<file path="src/rtl/cache_lookup_array.sv">
// Tag/data/age store for a 4-way set-associative cache. Each request runs
// IDLE -> COMPARE -> UPDATE: results in COMPARE, line and age commit in UPDATE.
module cache_lookup_array #(
  parameter int INDEX_W = 3,
  parameter int DATA_W  = 8
) (
  input  logic              clk,
  input  logic              rst_b,
  input  logic [31:0]       address_word,
  input  logic              try_read,
  input  logic              try_write,
  input  logic [DATA_W-1:0] write_data,
  input  logic [3:0]        reset_age,
  input  logic [3:0]        increment_age,
  output logic              hit_miss,
  output logic [3:0]        hit_miss_set,
  output logic [7:0]        ages,
  output logic [DATA_W-1:0] read_data,
  output logic              done,
  output logic              busy,
  output logic [1:0]        state
);

  localparam int SETS  = 1 << INDEX_W;
  localparam int TAG_W = 32 - INDEX_W;

  typedef enum logic [1:0] {IDLE = 2'd0, COMPARE = 2'd1, UPDATE = 2'd2} state_t;

  state_t st;
  assign state = st;

  logic              valid_q [SETS][4];
  logic [TAG_W-1:0]  tag_q   [SETS][4];
  logic [DATA_W-1:0] data_q  [SETS][4];
  logic [1:0]        age_q   [SETS][4];

  logic [31:0]       addr_q;
  logic              is_write_q;
  logic [DATA_W-1:0] wdata_q;

  logic [INDEX_W-1:0] idx;
  logic [TAG_W-1:0]   ltag;
  assign idx  = addr_q[INDEX_W-1:0];
  assign ltag = addr_q[31:INDEX_W];

  logic              hit;
  logic [3:0]        hit_sel;
  logic [3:0]        inv_sel;
  logic [3:0]        old_sel;
  logic [3:0]        victim_sel;
  logic              found_hit;
  logic              found_inv;
  logic              found_old;
  logic [1:0]        max_age;
  logic [7:0]        cur_ages;
  logic [DATA_W-1:0] hit_data;

  // Victim: first invalid way, else the lowest-index way holding the oldest age.
  always_comb begin
    hit_sel   = '0;
    inv_sel   = '0;
    old_sel   = '0;
    found_hit = 1'b0;
    found_inv = 1'b0;
    found_old = 1'b0;
    max_age   = '0;
    cur_ages  = '0;
    hit_data  = '0;
    for (int w = 0; w < 4; w++) begin
      cur_ages[2*w +: 2] = age_q[idx][w];
      if (age_q[idx][w] > max_age) max_age = age_q[idx][w];
      if (valid_q[idx][w] && (tag_q[idx][w] == ltag) && !found_hit) begin
        hit_sel[w] = 1'b1;
        hit_data   = data_q[idx][w];
        found_hit  = 1'b1;
      end
      if (!valid_q[idx][w] && !found_inv) begin
        inv_sel[w] = 1'b1;
        found_inv  = 1'b1;
      end
    end
    for (int w = 0; w < 4; w++) begin
      if ((age_q[idx][w] == max_age) && !found_old) begin
        old_sel[w] = 1'b1;
        found_old  = 1'b1;
      end
    end
    hit        = found_hit;
    victim_sel = found_inv ? inv_sel : old_sel;
  end

  always_ff @(posedge clk or posedge rst_b) begin
    if (rst_b) begin
      st           <= IDLE;
      hit_miss     <= 1'b0;
      hit_miss_set <= '0;
      ages         <= '0;
      read_data    <= '0;
      done         <= 1'b0;
      busy         <= 1'b0;
      addr_q       <= '0;
      is_write_q   <= 1'b0;
      wdata_q      <= '0;
      for (int s = 0; s < SETS; s++) begin
        for (int w = 0; w < 4; w++) begin
          valid_q[s][w] <= 1'b0;
          tag_q[s][w]   <= '0;
          data_q[s][w]  <= '0;
          age_q[s][w]   <= 2'(w);
        end
      end
    end else begin
      case (st)
        IDLE: begin
          done <= 1'b0;
          busy <= 1'b0;
          if (try_read || try_write) begin
            addr_q     <= address_word;
            is_write_q <= try_write;
            wdata_q    <= write_data;
            st         <= COMPARE;
          end
        end
        COMPARE: begin
          hit_miss     <= hit;
          hit_miss_set <= hit ? hit_sel : victim_sel;
          ages         <= cur_ages;
          read_data    <= (hit && !is_write_q) ? hit_data : '0;
          done         <= 1'b1;
          busy         <= 1'b1;
          st           <= UPDATE;
        end
        UPDATE: begin
          done <= 1'b0;
          for (int w = 0; w < 4; w++) begin
            if (reset_age[w]) begin
              age_q[idx][w] <= 2'd0;
            end else if (increment_age[w] && (age_q[idx][w] != 2'd3)) begin
              age_q[idx][w] <= age_q[idx][w] + 2'd1;
            end
            if (is_write_q && hit_miss_set[w]) begin
              valid_q[idx][w] <= 1'b1;
              tag_q[idx][w]   <= ltag;
              data_q[idx][w]  <= wdata_q;
            end
          end
          st <= IDLE;
        end
        default: st <= IDLE;
      endcase
    end
  end

endmodule
</file>
<file path="config.mk">
export PLATFORM = ihp-sg13g2
export DESIGN_NAME = cache_lookup_array
export DESIGN_NICKNAME = d
export VERILOG_FILES = /design/src/rtl/cache_lookup_array.sv
export SDC_FILE = /design/constraint.sdc
export NUM_CORES = 2
export LEC_CHECK = 0
export BUFFER_PORTS_ARGS = -buffer_cell sg13g2_buf_2
export CORE_MARGIN = 25
export CORE_UTILIZATION = 55
export DETAILED_ROUTE_END_ITERATION = 8
export PLACE_DENSITY_LB_ADDON = 0.08
export SYNTH_ARGS = -nofsm -noshare
export SYNTH_HDL_FRONTEND = slang
export SYNTH_SLANG_ARGS = --single-unit
export TNS_END_PERCENT = 5
</file>
<file path="constraint.sdc">
create_clock -name clk -period 73.6 [get_ports clk]
set_input_delay 14.72 -clock clk [delete_from_list [all_inputs] [get_ports clk]]
set_output_delay 14.72 -clock clk [all_outputs]
set_load 0.05 [all_outputs]
</file>
# Word-level counts from Yosys, hierarchy flattened
# Cells that the tools add are included.
# Widths: inputs -> output; s select.
dict set report classes {
  order_cmp 6
  muxes 123
  n_addsub 4
  n_eq_ne 15
  n_bitwise 13
  reduce_logical 41
}
# operator count
set op_table {}
lappend op_table {{$mux 928} 7}
lappend op_table {{$bwmux 928} 4}
lappend op_table {{$mux 256} 7}
lappend op_table {{$demux 116 s3} 4}
lappend op_table {{$bwmux 256} 4}
lappend op_table {{$mux 64} 11}
lappend op_table {{$demux 32 s3} 4}
lappend op_table {{$bmux 116 s3} 1}
lappend op_table {{$mux 116} 3}
lappend op_table {{$mux 32} 10}
lappend op_table {{$and 64x64->64} 4}
lappend op_table {{$bwmux 64} 4}
lappend op_table {{$not 64->64} 4}
lappend op_table {{$or 32x32->32} 4}
lappend op_table {{$eq 29x29->1} 4}
lappend op_table {{$bmux 32 s3} 1}
lappend op_table {{$demux 8 s3} 4}
lappend op_table {{$mux 87} 1}
lappend op_table {{$mux 8} 9}
lappend op_table {{$mux 58} 1}
lappend op_table {{$demux 4 s3} 4}
lappend op_table {{$mux 29} 1}
lappend op_table {{$bmux 8 s3} 1}
lappend op_table {{$mux 24} 1}
lappend op_table {{other kinds (26)} 104}
dict set report word_totals {
  out_inout_bits 25
  in_bits 52
  register_bits 1346
  wordCells 340
}

# Longest topological paths before layout
dict set report depth {
  ltp_word 25
  depth_mapped 18
}

# Least setup slack after synthesis
# Ideal clock, no wire load.
dict set report synth_timing {
  path_kind {input to register}
  startpoint {input try_read}
  endpoint {register addr_q[10]}
  setup_slack_ps 58044
  path_buffers 3
  arrival_ps 15433
  path_stages 6
  setup_time_ps 123
  path_cell_list {nor2_1 -> nor2b_1 -> buf_1 -> buf_1 -> buf_1 -> mux2_1}
}
dict set report synth_between {
  elab_chain_cells 2
}
# element line
set synth_lines {}
lappend synth_lines {{from (decl)} 10} ;# input logic try_read,
lappend synth_lines {{$logic_or 1x1->1} 117} ;# if (try_read || try_write) begin
lappend synth_lines {{$reduce_and 2->1 (no source line)} -}
lappend synth_lines {{to (signal assigned)} 118} ;# addr_q <= address_word;
lappend synth_lines {{to (decl)} 37} ;# logic [31:0] addr_q;
# Every way passes these cells.
# A chain may end at the register's enable or synchronous reset.

==> impl_summary.txt <==
----------------------------------------------------
[STA]
  Setup repair after global routing missed its margin ... no
  Min Tclk post-route ... 17.24 ns
  Sum of negative setup slack ... 0 ns
  Number of pins exceeding their max-slew limit in the final report ... 0
  Final setup fails ... 0
  Worst slew margin relative to its limit ... 43.8%
  Hold_ws ... 0.284 ns
  Final worst-path cycle share ... 23.4%
  Transition time at the pin with the least slew margin ... 1.41 ns
  Max Freq ... 0.0580 GHz
  Pins over their fanout limit ... 3
  Hold violation total from the final report ... 0
  Setup Skew ... 0.0144 ns

[Power and ir drop]
  Power per unit of standard cell area ... 20.4 nW/µm²
  Worst-case vdd ir drop ... 438 µV
  Leakage power ... 6.03 µW

[Finish]
  Area of all placed cells without fillers ... 126000 µm²
  Nets ... 5273
  Cell Count, Final, Fillers Out ... 5231
  Most frequent standard cell in the layout excluding fill and tap cells ... mux2_1
  Leading cell types in the layout, fill and taps excluded ... mux2_1, dfrbpq_1, buf_1
  Share of the core filled with cells in the final layout ... 60.8%
  Area grow syn2layout ... 9.22%
  Share of final-layout standard cells stronger than drive strength 1 ... 6.12%

[Setup path]
  Critical Path Sink Type ... async pin
  Critical Path Most Common Cell ... buf_1
  CP Data Required Time ... 73.85 ns
  R2R Setup Slk ... 68.38 ns
  Standard cell with the maximum stage delay on the critical path ... buf_1
  Worst-path fanout max ... 8
  CP Class ... in -> async
  R2R Path End ... read_data[2]
  Top cell family by delay on the critical path ... buffers and inverters
  Startpoint class of the critical path ... input pin
  Critical path data arrival time ... 17.48 ns
  Worst Path Buf+Inv ... 12
  Launch instance of the worst register-to-register path ... addr_q[2]
  R2R depth ... 16
  Critical Path, Cell by Cell ... buf_2, inv_1, buf_1, buf_1, buf_1, buf_1, buf_1, buf_1, buf_1, buf_1, buf_1, buf_1
  Peak per-stage delay on the critical path ... 0.33 ns

[Synth]
  Netlist area before placement ... 116000 µm²
  Area fraction in and, or, nand and nor cells after synthesis ... 4.47%
  Mean instance size in the synthesized netlist ... 24.9 µm²
  Synthesized instance count ... 4646
  Parity-gate share of the synthesized area counting xor and xnor cells ... 1.36%
  Largest cells by area after synthesis ... dfrbpq_1, mux2_1, mux4_1
  Flop and latch count out of synthesis ... 1346
  Compound-gate portion of the synthesized area ... 4.71%
  Main combinational cell family by area after synthesis ... multiplexers
  Cell taking the most area after synthesis ... dfrbpq_1
  Multiplexer fraction of the synthesized cell area ... 26.9%
  Number of unique standard cell types used by synthesis ... 37
  Main flop type after synthesis ... dfrbpq_1
  Share of the synthesized area in the top cell type ... 57.0%
  Synth Net Count ... 4698
  Synth warnings ... 1
  Sequential share of the synthesized area ... 57.0%

[Drt]
  Vias/cell ... 7.62
  Detailed Routing Iterations Pass 1 ... 5
  Initial DRC count ... 2461
  Detailed-route wire length ... 271000 µm
  Antenna-violating nets left ... 0
  Vias after detailed routing ... 39800
  Detail-routed net length per standard cell ... 51.9 µm
  Residual DRC ... 0

[Global route]
  Number of global-route vias before repair ... 42500
  GRT Total Usage ... 13.3%
  Largest net degree at the start of global routing ... 17
  Global route total overflow ... 0
  Antenna violations before repair ... 1
  First-pass GRT wire length ... 381000 µm

[Clock network]
  Clk pin slew, worst setup/hold paths ... 0.02 ns
  TritonCTS clock tree ... done
  H-tree depth ... 5
  Post-CTS setup buffer count ... 0
  Number of buffers added by the clock tree synthesis step ... 218
  Max Root-Sink Buffers ... 4
  Number of buffers inserted by hold repair at cts ... 0
  Worst-Skew Late Latency ... 0.43 ns
  Master cell of the clock root buffer ... buf_16
  Total number of clock tree sinks ... 1346
  Resized cells post-CTS ... 0

[Die]
  Top-level I/O count ... 77
  Die height ... 509 µm
  Tapcell Cnt ... 0
  Overall die width ... 509 µm
  Die footprint ... 259000 µm²
  Site Rows ... 120
  Initial Utilization ... 55.7%
  Core area ... 208000 µm²

[Run]
  Max-cap check violation count ... 0

[Min path]
  Worst hold stages ... 2
  Worst Hold Path EP ... ages[1]
  Hold_sp ... ages[1]
  Hold Crit Class ... reg -> reg

[Place]
  IO Port Bufs ... 76
  Placed inst area ... 116000 µm²
  HPWL after DPL ... 200000 µm
  Final weighted congestion of routability-driven global placement ... 0.480
  Placed Instances ... 5001

[Run status]
  Result of the run ... finished, violations left
  Violations in the final reports ... max-fanout violations

----------------------------------------------------
## cell usage after synthesis (43+ instances only)
library cell and count:
nand3_1 49, buf_1 314, xnor2_1 94, buf_8 68, dfrbpq_1 1346, mux4_1 125, buf_2 76, nor2_1 97
or2_1 43, and2_1 55, o21ai_1 139, a21oi_1 58, a22oi_1 171, a221oi_1 99, nand2_1 100, mux2_1 1451
## layout make-up
cell class | instances | area (µm²)
antenna | 2 | 10.9
fill | 9504 | 81400
sequential | 1346 | 65900
inverter | 41 | 234
clock buffer | 228 | 10300
timing repair buffer | 875 | 6490
multi-input combinational | 2739 | 43300
## worst max-delay path by stage
stage,startpoint,endpoint,slack [ns],cells past startpoint
after CTS,rst_b,tag_q[857],56.49,12
final,rst_b,tag_q[857],56.36,12
after global placement,rst_b,tag_q[741],56.00,12
after floorplan,rst_b,addr_q[0],36.16,1
after global routing,rst_b,tag_q[857],56.33,12
after detailed placement,rst_b,tag_q[741],55.96,12
## sequential cells by signal (all words and copies together), names as in the netlist
name	flops
hit_miss	1
state	2
is_write_q	1
addr_q	32
tag_q	928
valid_q	32
wdata_q	8
ages	8
hit_miss_set	4
read_data	8
done	1
data_q	256
age_q	64
busy	1
## metrics by stage
| step | setup WS, ns | power, µW |
|---|---|---|
| after global routing | 56.33 | 2640 |
| final | 56.36 | 2570 |
| after global placement | 56.00 | 1890 |
| after CTS | 56.49 | 2560 |
| after detailed placement | 55.96 | 1890 |
| after floorplan | 36.16 | 1800 |
## cell families (layout without fill, tap and decap cells)
kind of cell	count (synthesis)	count (layout)
AOI/OAI and AO/OA	496	496
other	0	2
xor gates and xnor gates	108	108
buffers and inverters	561	1144
DFF	1346	1346
muxes	1576	1576
and+or+nand+nor	559	559
## power breakdown
part	switching, µW	total (µW)	internal, µW
Clock	226	682	450
Combinational	355	623	267
Sequential	63.6	1270	1200
Total	645	2570	1920
## worst min-delay path, delay by kind of cell (launching register included)
kind	cells	cell delay (ns)
flip-flops	1	0.18
AO/OA/AOI/OAI	1	0.04
AND/OR/NAND/NOR	1	0.04
## per-layer routing
layer   vias up  wire length, µm  GRT usage [%]  share of wire [%]
Metal1    19200                -              -                  -
Metal3      888           131000           23.3                 48
Metal2    19700           130000           29.5                 48
Metal5        -             1600          0.266               0.59
Metal4       35             8670          0.470                3.2
Power figures use the tool's default switching activity.
